File: config.mk
export PLATFORM = ihp-sg13g2
export DESIGN_NAME = port_reader_flat
export DESIGN_NICKNAME = d
export VERILOG_FILES = /design/src/rtl/port_reader_if.sv /design/src/rtl/port_reader.sv /design/src/flat_wrapper.sv
export SDC_FILE = /design/constraint.sdc
export NUM_CORES = 1
export LEC_CHECK = 0
export BUFFER_PORTS_ARGS = -buffer_cell sg13g2_buf_2
export CAP_MARGIN = 10
export CORE_MARGIN = 20
export CORE_UTILIZATION = 52
export DETAILED_ROUTE_END_ITERATION = 6
export HOLD_SLACK_MARGIN = 0.03
export PLACE_DENSITY = 0.8
export SLEW_MARGIN = 10
export SYNTH_ARGS = -nofsm -noshare
export SYNTH_HDL_FRONTEND = slang
export SYNTH_SLANG_ARGS = --single-unit
export TNS_END_PERCENT = 10
File: constraint.sdc
create_clock -name clk -period 1.7 [get_ports clk]
set_input_delay 0.255 -clock clk [delete_from_list [all_inputs] [get_ports clk]]
set_output_delay 0.255 -clock clk [all_outputs]
set_load 0.02 [all_outputs]
File: src/rtl/port_reader_if.sv
// File-register read bus between the ALU data-in mux (master) and port_reader (slave).
interface port_reader_if #(
  parameter int DATA_WIDTH = 8
);
  logic                  rdEn;
  logic [4:0]            rdAddr;
  logic [DATA_WIDTH-1:0] rdData;
  logic                  rdValid;

  modport master (output rdEn, rdAddr, input  rdData, rdValid);
  modport slave  (input  rdEn, rdAddr, output rdData, rdValid);
endinterface

File: src/rtl/port_reader.sv
// Pad synchronisers for PORTA/B/C, file-register read-back of the synchronised pins,
// and sticky change detection on PORTB input pins for wake/interrupt use.
module port_reader #(
  parameter int IO_A_WIDTH  = 4,
  parameter int IO_B_WIDTH  = 8,
  parameter int IO_C_WIDTH  = 8,
  parameter int DATA_WIDTH  = 8,
  parameter int SYNC_STAGES = 2
) (
  input  logic                  clk,
  input  logic                  rst,
  input  logic [IO_A_WIDTH-1:0] padA,
  input  logic [IO_B_WIDTH-1:0] padB,
  input  logic [IO_C_WIDTH-1:0] padC,
  input  logic [IO_B_WIDTH-1:0] trisB,
  port_reader_if.slave          bus,
  input  logic                  changeEn,
  output logic                  changeFlag,
  output logic                  changeIrq
);

  typedef enum logic [4:0] {
    ADDR_PORTA = 5'd5,
    ADDR_PORTB = 5'd6,
    ADDR_PORTC = 5'd7
  } portAddr_e;

  logic [SYNC_STAGES-1:0][IO_A_WIDTH-1:0] shA;
  logic [SYNC_STAGES-1:0][IO_B_WIDTH-1:0] shB;
  logic [SYNC_STAGES-1:0][IO_C_WIDTH-1:0] shC;
  logic [IO_A_WIDTH-1:0] syncA;
  logic [IO_B_WIDTH-1:0] syncB;
  logic [IO_C_WIDTH-1:0] syncC;

  logic                  portHit;
  logic                  portBRead;
  logic [DATA_WIDTH-1:0] portVal;
  logic [DATA_WIDTH-1:0] rdDataQ;
  logic                  rdValidQ;

  logic [IO_B_WIDTH-1:0] snapshot;
  logic                  snapValid;
  logic                  inputChanged;

  // Stage 0 samples the pad; the last stage is the only one safe to consume.
  // NOTE: non-blocking assignments let every stage take its predecessor's old value on the same edge.
  always_ff @(posedge clk or posedge rst) begin
    if (rst) begin
      shA <= '0;
      shB <= '0;
      shC <= '0;
    end else begin
      shA <= {shA[SYNC_STAGES-2:0], padA};
      shB <= {shB[SYNC_STAGES-2:0], padB};
      shC <= {shC[SYNC_STAGES-2:0], padC};
    end
  end

  assign syncA = shA[SYNC_STAGES-1];
  assign syncB = shB[SYNC_STAGES-1];
  assign syncC = shC[SYNC_STAGES-1];

  // NOTE: defaults first so that no path through the case leaves a variable unassigned (no latch).
  always_comb begin
    portHit = 1'b0;
    portVal = '0;
    if (bus.rdEn) begin
      case (bus.rdAddr)
        ADDR_PORTA: begin portHit = 1'b1; portVal = DATA_WIDTH'(syncA); end
        ADDR_PORTB: begin portHit = 1'b1; portVal = DATA_WIDTH'(syncB); end
        ADDR_PORTC: begin portHit = 1'b1; portVal = DATA_WIDTH'(syncC); end
        default:    ;
      endcase
    end
  end

  assign portBRead = bus.rdEn && (bus.rdAddr == ADDR_PORTB);

  always_ff @(posedge clk or posedge rst) begin
    if (rst) begin
      rdDataQ  <= '0;
      rdValidQ <= 1'b0;
    end else begin
      rdValidQ <= portHit;
      if (portHit) rdDataQ <= portVal;
    end
  end

  assign bus.rdData  = rdDataQ;
  assign bus.rdValid = rdValidQ;

  // Only input pins (trisB=1) are compared; output pins never raise the flag.
  assign inputChanged = |((syncB ^ snapshot) & trisB);

  // A PORTB read re-arms the detector; its clear beats a same-edge mismatch.
  always_ff @(posedge clk or posedge rst) begin
    if (rst) begin
      snapshot   <= '0;
      snapValid  <= 1'b0;
      changeFlag <= 1'b0;
    end else if (portBRead) begin
      snapshot   <= syncB;
      snapValid  <= 1'b1;
      changeFlag <= 1'b0;
    end else if (snapValid && inputChanged) begin
      changeFlag <= 1'b1;
    end
  end

  assign changeIrq = changeFlag & changeEn;

endmodule

File: src/flat_wrapper.sv
// flat-port wrapper written by rule: the top's interface ports become plain ports
module port_reader_flat 
#(
  parameter int IO_A_WIDTH  = 4,
  parameter int IO_B_WIDTH  = 8,
  parameter int IO_C_WIDTH  = 8,
  parameter int DATA_WIDTH  = 8,
  parameter int SYNC_STAGES = 2
)
  (clk, rst, padA, padB, padC, trisB, changeEn, changeFlag, changeIrq, bus_rdEn, bus_rdAddr, bus_rdData, bus_rdValid);
  port_reader_if #(.DATA_WIDTH(DATA_WIDTH)) bus_i ();
  input  logic clk;
  input  logic rst;
  input  logic [IO_A_WIDTH-1:0] padA;
  input  logic [IO_B_WIDTH-1:0] padB;
  input  logic [IO_C_WIDTH-1:0] padC;
  input  logic [IO_B_WIDTH-1:0] trisB;
  input  logic changeEn;
  output logic changeFlag;
  output logic changeIrq;
  input wire logic [$bits(bus_i.rdEn)-1:0] bus_rdEn;
  input wire logic [$bits(bus_i.rdAddr)-1:0] bus_rdAddr;
  output wire logic [$bits(bus_i.rdData)-1:0] bus_rdData;
  output wire logic [$bits(bus_i.rdValid)-1:0] bus_rdValid;
  assign bus_i.rdEn = bus_rdEn;
  assign bus_i.rdAddr = bus_rdAddr;
  assign bus_rdData = bus_i.rdData;
  assign bus_rdValid = bus_i.rdValid;
  port_reader #(.IO_A_WIDTH(IO_A_WIDTH), .IO_B_WIDTH(IO_B_WIDTH), .IO_C_WIDTH(IO_C_WIDTH), .DATA_WIDTH(DATA_WIDTH), .SYNC_STAGES(SYNC_STAGES)) u_core (.clk(clk), .rst(rst), .padA(padA), .padB(padB), .padC(padC), .trisB(trisB), .bus(bus_i), .changeEn(changeEn), .changeFlag(changeFlag), .changeIrq(changeIrq));
endmodule
File: ihp-sg13g2_excerpts/config.mk
# Some lines of ihp-sg13g2/config.mk
# The design's config.mk overrides what is set with ?=.
export DONT_USE_CELLS += \
sg13g2_lgcp_1 \
sg13g2_sighold \
sg13g2_slgcp_1 \
sg13g2_dfrbp_2
export IO_PLACER_V ?= Metal2
export IO_PLACER_H ?= Metal3
export CORE_MARGIN ?= 17.5
export PLACE_DENSITY ?= 0.65
export MIN_ROUTING_LAYER    ?= Metal2
export MAX_ROUTING_LAYER    ?= Metal5
File: ihp-sg13g2_excerpts/tech.lef
# Some lines of ihp-sg13g2/lef/sg13g2_tech.lef
LAYER Metal2
  TYPE ROUTING ;
  DIRECTION VERTICAL ;
  PITCH 0.48 ;
  WIDTH 0.20 ;
END Metal2
LAYER Metal3
  TYPE ROUTING ;
  DIRECTION HORIZONTAL ;
  PITCH 0.42 ;
  WIDTH 0.20 ;
END Metal3
LAYER Metal4
  TYPE ROUTING ;
  DIRECTION VERTICAL ;
  PITCH 0.48 ;
  WIDTH 0.20 ;
END Metal4
LAYER Metal5
  TYPE ROUTING ;
  DIRECTION HORIZONTAL ;
  PITCH 0.42 ;
  WIDTH 0.20 ;
END Metal5
# Some lines of ihp-sg13g2/lef/sg13g2_stdcell.lef
SITE CoreSite
  CLASS CORE ;
  SIZE 0.48 BY 3.78 ;
END CoreSite
File: ihp-sg13g2_excerpts/setRC.tcl
# Some lines of ihp-sg13g2/setRC.tcl
# Resistance in kohm and capacitance in pF, per um of wire. Final timing uses extracted values instead.
set_layer_rc -layer Metal2 -resistance 2.53519E-03 -capacitance 1.69121E-04
set_layer_rc -layer Metal3 -resistance 1.54329E-03 -capacitance 1.82832E-04
set_layer_rc -layer Metal4 -resistance 6.31424E-04 -capacitance 1.66454E-04
set_layer_rc -layer Metal5 -resistance 6.84051E-04 -capacitance 8.57431E-05
set_wire_rc -signal -resistance 2.07259E-03 -capacitance 1.73072E-04
set_wire_rc -clock -resistance 2.48603E-03 -capacitance 1.44812E-04
File: ihp-sg13g2_excerpts/cells.lib
/* An excerpt, not the whole library; the values are those that the flow read. Cells: for some kinds
   of gate, the type with the most instances after synthesis. It also covers part of the worst setup
   path after layout. Delay tables are given for some arcs of that path, cut to the rows and columns
   near its slews and loads. Everything else is left out. */
/* ihp-sg13g2/lib/sg13g2_stdcell_typ_1p20V_25C.lib */
library (sg13g2_stdcell_typ_1p20V_25C) {
  delay_model : table_lookup;
  capacitive_load_unit (1,pf);
  leakage_power_unit : "1pW";
  time_unit : "1ns";
  voltage_unit : "1V";
  nom_temperature : 25;
  nom_voltage : 1.2;
  operating_conditions (sg13g2_stdcell_typ_1p20V_25C) {
    process : 1;
    temperature : 25;
    voltage : 1.2;
  }
  lu_table_template (TIMING_DELAY_7x7ds1) {
    variable_1 : input_net_transition;
    variable_2 : total_output_net_capacitance;
  }
  cell (sg13g2_a22oi_1) {
    area : 10.8486;
    cell_leakage_power : 138.865;
    pin (Y) {
      direction : "output";
      function : "!((A1*A2)+(B1*B2))";
    }
    pin (A1) {
      direction : "input";
      capacitance : 0.00310361;
      rise_capacitance : 0.00308057;
      fall_capacitance : 0.00312665;
    }
    pin (A2) {
      direction : "input";
      capacitance : 0.00309569;
      rise_capacitance : 0.00314706;
      fall_capacitance : 0.00304433;
    }
    pin (B1) {
      direction : "input";
      capacitance : 0.00303787;
      rise_capacitance : 0.00317505;
      fall_capacitance : 0.0029007;
    }
    pin (B2) {
      direction : "input";
      capacitance : 0.00301539;
      rise_capacitance : 0.00307879;
      fall_capacitance : 0.002952;
    }
  }
  cell (sg13g2_buf_1) {
    area : 7.2576;
    pin (X) {
      direction : "output";
      function : "A";
      timing () {
        related_pin : "A";
        timing_sense : positive_unate;
        timing_type : combinational;
        cell_fall (TIMING_DELAY_7x7ds1) {
          index_1 ("0.0186, 0.0966");
          index_2 ("0.039, 0.0648");
          values ( \
            "0.142774, 0.200168", \
            "0.177085, 0.234525" \
          );
        }
      }
    }
    pin (A) {
      direction : "input";
      capacitance : 0.00226339;
      rise_capacitance : 0.00229273;
      fall_capacitance : 0.00223405;
    }
  }
  cell (sg13g2_dfrbpq_1) {
    area : 48.9888;
    cell_leakage_power : 510.516;
    pin (Q) {
      direction : "output";
      function : "IQ";
    }
    pin (CLK) {
      direction : "input";
      capacitance : 0.00276968;
      rise_capacitance : 0.00296935;
      fall_capacitance : 0.00253673;
    }
    pin (D) {
      direction : "input";
      capacitance : 0.00141962;
      rise_capacitance : 0.00140953;
      fall_capacitance : 0.00142972;
    }
    pin (RESET_B) {
      direction : "input";
      capacitance : 0.00508666;
      rise_capacitance : 0.00509659;
      fall_capacitance : 0.00507838;
    }
    ff (IQ,IQN) {
      clear : "RESET_B'";
      clocked_on : "CLK";
      next_state : "D";
    }
  }
  cell (sg13g2_inv_1) {
    area : 5.4432;
    cell_leakage_power : 63.0032;
    pin (Y) {
      direction : "output";
      function : "!(A)";
    }
    pin (A) {
      direction : "input";
      capacitance : 0.00286745;
      rise_capacitance : 0.0029192;
      fall_capacitance : 0.00281571;
    }
  }
  cell (sg13g2_nand2_2) {
    area : 10.8864;
    pin (Y) {
      direction : "output";
      function : "!(A*B)";
      timing () {
        related_pin : "B";
        timing_sense : negative_unate;
        timing_type : combinational;
        cell_fall (TIMING_DELAY_7x7ds1) {
          index_1 ("0.0186, 0.0966");
          index_2 ("0.001, 0.0468, 0.078");
          values ( \
            "0.0335398, 0.133185, 0.199677", \
            "0.0573555, 0.170153, 0.237361" \
          );
        }
      }
    }
    pin (A) {
      direction : "input";
      capacitance : 0.00559162;
      rise_capacitance : 0.00568422;
      fall_capacitance : 0.00549903;
    }
    pin (B) {
      direction : "input";
      capacitance : 0.00571313;
      rise_capacitance : 0.00595231;
      fall_capacitance : 0.00547395;
    }
  }
  cell (sg13g2_nor2_2) {
    area : 10.8864;
    pin (Y) {
      direction : "output";
      function : "!(A+B)";
      timing () {
        related_pin : "A";
        timing_sense : negative_unate;
        timing_type : combinational;
        cell_rise (TIMING_DELAY_7x7ds1) {
          index_1 ("0.0186, 0.0966");
          index_2 ("0.001, 0.0234, 0.039");
          values ( \
            "0.0393946, 0.106203, 0.15156", \
            "0.0627281, 0.136898, 0.183051" \
          );
        }
      }
    }
    pin (A) {
      direction : "input";
      capacitance : 0.00580332;
      rise_capacitance : 0.0057576;
      fall_capacitance : 0.00584904;
    }
    pin (B) {
      direction : "input";
      capacitance : 0.00560432;
      rise_capacitance : 0.00575112;
      fall_capacitance : 0.00545751;
    }
  }
  cell (sg13g2_o21ai_1) {
    area : 9.072;
    cell_leakage_power : 126.64;
    pin (Y) {
      direction : "output";
      function : "!((A1+A2)*B1)";
      timing () {
        related_pin : "A2";
        timing_sense : negative_unate;
        timing_type : combinational;
        cell_rise (TIMING_DELAY_7x7ds1) {
          index_1 ("0.0966, 0.174, 0.3294");
          index_2 ("0.001, 0.0234");
          values ( \
            "0.0878974, 0.251992", \
            "0.108542, 0.286795", \
            "0.138326, 0.351492" \
          );
        }
      }
    }
    pin (A1) {
      direction : "input";
      capacitance : 0.00337155;
      rise_capacitance : 0.00346418;
      fall_capacitance : 0.00327892;
    }
    pin (A2) {
      direction : "input";
      capacitance : 0.0033406;
      rise_capacitance : 0.00352754;
      fall_capacitance : 0.00315366;
    }
    pin (B1) {
      direction : "input";
      capacitance : 0.00320963;
      rise_capacitance : 0.00329962;
      fall_capacitance : 0.00311964;
    }
  }
}
### After elaboration in Yosys (flattened, before gate mapping)

Index checks and enable logic that the tools add are counted.

| word-level totals | value |
|---|---|
| input port bits | 37 |
| output and inout port bits | 11 |
| register bits after elaboration | 59 |

| operators by class | value |
|---|---|
| eq/ne operators | 3 |
| bitwise logic cells | 3 |
| reduce and logical (&&, ||, !) cells | 5 |
| multiplexer cells | 6 |

Operators by type and width:

| cell | count |
|---|---|
| $pmux 8 s3 | 1 |
| $eq 5x3->1 const B | 3 |
| $and 8x8->8 | 1 |
| $mux 8 | 1 |
| $reduce_or 8->1 | 1 |
| $xor 8x8->8 | 1 |
| $mux 1 | 4 |
| $reduce_or 3->1 | 1 |
| $logic_and 1x1->1 | 2 |
| $reduce_bool 2->1 | 1 |
| $and 1x1->1 | 1 |

### Longest topological paths before layout

| logic depth | value |
|---|---|
| word-level depth | 6 |
| mapped depth | 6 |
| depth with buffers taken out | 4 |

### Worst setup path after synthesis

OpenSTA, ideal clock, no wires.

| timing | value |
|---|---|
| path type | input to register |
| from | input bus_rdAddr[3] |
| to | register u_core.snapshot[0] |
| stages on the path | 5 |
| path slack | 717 ps |
| setup time | 118 ps |
| buffers on the path | 1 |
| arrival time | 865 ps |
| path through | nor2_2 -> and4_2 -> nand2_2 -> buf_8 -> mux2_1 |

| on the way | value |
|---|---|
| longest elaborated chain between the ends | 2 |

RTL lines:

| element | line | RTL |
|---|---|---|
| start, declared | flat_wrapper.sv:22 | `input wire logic [$bits(bus_i.rdAddr)-1:0] bus_rdAddr;` |
| $eq 5x3->1 | port_reader.sv:77 | `assign portBRead = bus.rdEn && (bus.rdAddr == ADDR_PORTB);` |
| $logic_and 1x1->1 | port_reader.sv:77 |  |
| end signal, assigned | port_reader.sv:102 | `snapshot <= syncB;` |
| end, declared | port_reader.sv:41 | `logic [IO_B_WIDTH-1:0] snapshot;` |

No other way between the ends.
A chain may end at the register's enable or synchronous reset.

### Worst setup path in the final report

| timing | value |
|---|---|
| from | input bus_rdAddr[3] |
| to | register u_core.rdDataQ[7], in the netlist u_core.bus.rdData[7] |

| on the way | value |
|---|---|
| longest elaborated chain between the ends | 4 |
| elaborated cells between the ends (all ways) | 8 |
| those cells by class | eq/ne: 3; mux: 4; reduce/logical: 1 |

RTL lines:

| element | line | RTL |
|---|---|---|
| $eq 5x3->1 | port_reader.sv:68 | `case (bus.rdAddr)` |
| $reduce_or 3->1 (no source line) | -- |  |
| $mux 1 | port_reader.sv:68 |  |
| $mux 1 | port_reader.sv:67 | `if (bus.rdEn) begin` |
| end signal, assigned | port_reader.sv:85 | `if (portHit) rdDataQ <= portVal;` |
| end, declared | port_reader.sv:38 | `logic [DATA_WIDTH-1:0] rdDataQ;` |

Several ways; a longest one is shown, not always the timed one.

### The excerpt's cells in the synthesized netlist

Cells by type:

| cell | count | total area (um^2) |
|---|---|---|
| dfrbpq_1 | 59 | 2890.3 |
| a22oi_1 | 13 | 141.0 |
| o21ai_1 | 12 | 108.9 |
| inv_1 | 10 | 54.4 |
| nand2_2 | 1 | 10.9 |
| nor2_2 | 1 | 10.9 |
| types not in the excerpt (18) | 45 | 560.6 |
| all cells | 141 | 3777.1 |

### Cell delays on the worst setup path of the routed design

Extracted parasitics: loads include the wires, and delays are computed at the effective capacitance, not at the whole load.

| launch | value |
|---|---|
| path type | input to register |
| arrival at the input port | 0.2550 ns |

Arcs:

| cell | timing arc | transitions | input wire delay (ns) | input transition (ns) | fanout | load (pF) | cell delay (ns) |
|---|---|---|---|---|---|---|---|
| buf_2 | A->X | fall->fall | 0.0001 | 0.0001 | 1 | 0.0090 | 0.0631 |
| nor2_2 | A->Y | fall->rise | 0.0001 | 0.0259 | 7 | 0.0292 | 0.1257 |
| and4_2 | D->X | rise->rise | 0.0002 | 0.1337 | 4 | 0.0193 | 0.2467 |
| nand2_2 | B->Y | rise->fall | 0.0002 | 0.0718 | 4 | 0.0235 | 0.1031 |
| buf_1 | A->X | fall->fall | 0.0002 | 0.0860 | 8 | 0.0468 | 0.1896 |
| o21ai_1 | A2->Y | fall->rise | 0.0003 | 0.1495 | 1 | 0.0080 | 0.1562 |

| at the end point | value |
|---|---|
| arrival time | 1.1407 ns |
| data required time | 1.8748 ns |
| path slack | 0.7342 ns |

==> impl_metrics.yaml <==
route:
  wl_um: 6610
  remaining_drc_errors: 0
  routed-via-count: 1413
  wl_metal3_um: 2630
  wirelength_metal2_um: 3780
  via_per_inst: 5.89
  post_drt_wl_per_cell_um: 27.5
  ant_nets: 0
  dr.pass1.iters: 4
  metal4WireLength_um: 192
  initialDrtViolationCount: 93
timing:
  fmax_ghz: 1.04
  skew_ps: 3.69
  rsz0062_at_grt: "no"
  drv_fanout: 1
  min_period_ps: 966
  finalMaxSlewViolations: 0
  finalCritPeriodShare: 0.568
  setup_tns_ps: 0
  worst_pin_slew_ps: 278
  setup_viol: 0
  whs_ps: 191
  relSlewSlack: 0.889
  hold_violations: 0
floorplanning:
  chipWidth_um: 125
  io_pins: 48
  n_tap_cell: 0
  die_h_um: 125
  rows: 21
  start_util: 0.560
  fp.dieArea_mm2: 0.0157
  core_area_mm2: 0.00674
logic_synthesis:
  synth_nets: 178
  synth_area_leaders: "dfrbpq_1, mux2_1, a22oi_1"
  synth.avg_cell_area_um2: 26.8
  ys_warn_count: 1
  synthDistinctLibCells: 24
  synth_top_area_frac: 0.765
  mappedNetlistArea_mm2: 0.00378
  yosysTopAreaCell: "dfrbpq_1"
  postSynthCellCount: 141
  ys_seq_area_frac: 0.765
  synth_seq_cells: 59
grt:
  grt_overflow_total: 0
  grt_pass1_vias: 1497
  grt_usage: 0.0616
  grt_pass1_wl_um: 10200
  antenna_found_initial: 0
  grt_max_degree: 17
clock_network:
  cts_setup_buffers: 0
  clock_latency_ps: 320
  post_cts_resized: 0
  cts_buffer_depth: 2
  clock-sinks: 59
  cts_max_level: 4
  cts_root_buf: "buf_4"
  cts_tree: "built"
  numCtsBuffers: 17
  clkTransAtPathRegs_ps: 30
  holdBufCountCts: 20
placement:
  placed_cell_area_mm2: 0.00426
  dp.cells: 198
  gp_congestion: 0.501
  hpwlAfterDp_um: 4620
  io_buffers: 47
worst_setup_path:
  critPathLaunchType: "input pin"
  worstSetupPathType: "input pin to flop"
  cp.required_ps: 1870
  worstSetupEndpointType: "flop"
  critical_path.max_fanout: 8
  r2r_start: "u_core.syncB[0]$_DFF_PP0_"
  crit_arrival_ps: 1140
  cp-startpoint: "bus_rdAddr[3]"
finish:
  nets: 274
  mostFrequentLayoutCell: "dfrbpq_1"
  n_antenna_cell: 0
  layoutNonFillerInstCount: 240
  multi_input_area_um2: 775
  drive_gt1_frac: 0.288
  final_cell_area_mm2: 0.00500
  seqCellArea_mm2: 0.00289
  layout_common_cells: "dfrbpq_1, buf_2, dlygate4sd3_1, buf_8, inv_1"
  area_growth_syn_to_layout_pct: 32.4
  n_fill_cell: 254
power_and_ir_drop:
  power_density_mw_per_mm2: 674
  p_leak_uw: 0.157
  vdd_drop_max_mv: 5.17
  p_total_uw: 3370
outcome:
  violations: "fanout limit"
  status: "complete, but fails checks"
hold_path:
  min_from: "u_core.shC[1]$_DFF_PP0_"
  min_path_type: "flop to flop"
run:
  maxCapViolations: 0
[power breakdown]
part / internal [uW] / total (uW) / switching (uW)
clock: 715 / 1100 / 385
combinational: 128 / 239 / 111
sequential: 1990 / 2030 / 44.1
total: 2830 / 3370 / 541
[synthesized netlist by cell type, drive strengths merged]
cell,instances
a21o,1
a21oi,2
a22oi,13
and2,3
and3,2
and4,3
buf,4
dfrbpq,59
inv,11
mux2,8
nand2,4
nand2b,1
nand3,3
nand4,2
nor2,3
nor2b,1
o21ai,12
or2,1
xor2,8
[layer usage]
layer | share of wire | GRT usage
Metal3 | 0.40 | 0.0853
Metal4 | 0.029 | 0.00210
Metal5 | 0 | 0
Metal2 | 0.57 | 0.170
[cells by family after synthesis]
| logic type | share of synthesized area |
|---|---|
| XOR/XNOR | 0.0307 |
| buffers and inverters | 0.0298 |
| AND/OR/NAND/NOR | 0.0615 |
| AO/OA/AOI/OAI | 0.0743 |
| multiplexers | 0.0384 |
| flip-flops | 0.765 |
[path summary, 6_finish.rpt]
kind                                                     to  cells after the start  slack, ps
hold reg to reg                   u_core.syncC[1]$_DFF_PP0_                      0        190
max in group asynchronous  u_core.bus.rdData[1]$_DFFE_PP0P_                      4        990
setup / recovery           u_core.bus.rdData[7]$_DFFE_PP0P_                      6        730
hold / removal                    u_core.syncC[1]$_DFF_PP0_                      0        190
setup reg to reg              u_core.changeFlag$_DFFE_PP0P_                      4        890
min in group asynchronous         u_core.syncC[1]$_DFF_PP0_                      2        250
[flip-flops by register name, summed over array words and instances (netlist names)]
signal and cells:
u_core.changeFlag 1, u_core.syncB 8, u_core.snapshot 8, u_core.shC 8, u_core.syncA 4, u_core.shB 8
u_core.bus.rdValid 1, u_core.snapValid 1, u_core.shA 4, u_core.bus.rdData 8, u_core.syncC 8
[metrics by stage]
stage               setup WS (ps)   util
global route                  681  0.742
floorplan                     202      -
detailed placement            432  0.631
finish                        734  0.742
global placement              499  0.631
CTS                           719  0.742
[area by class of cell]
| type | count | share of cell area |
|---|---|---|
| clock buffer | 17 | 0.0783 |
| clock inverter | 5 | 0.00544 |
| inverter | 11 | 0.0123 |
| multi-input combinational | 67 | 0.155 |
| sequential | 59 | 0.578 |
| timing repair buffer | 81 | 0.171 |
[critical path: stages]
cell and delay (ps):
buf_2 60, nor2_2 130, and4_2 250, nand2_2 100, buf_1 190, o21ai_1 160
Power figures use the tool's default switching activity.
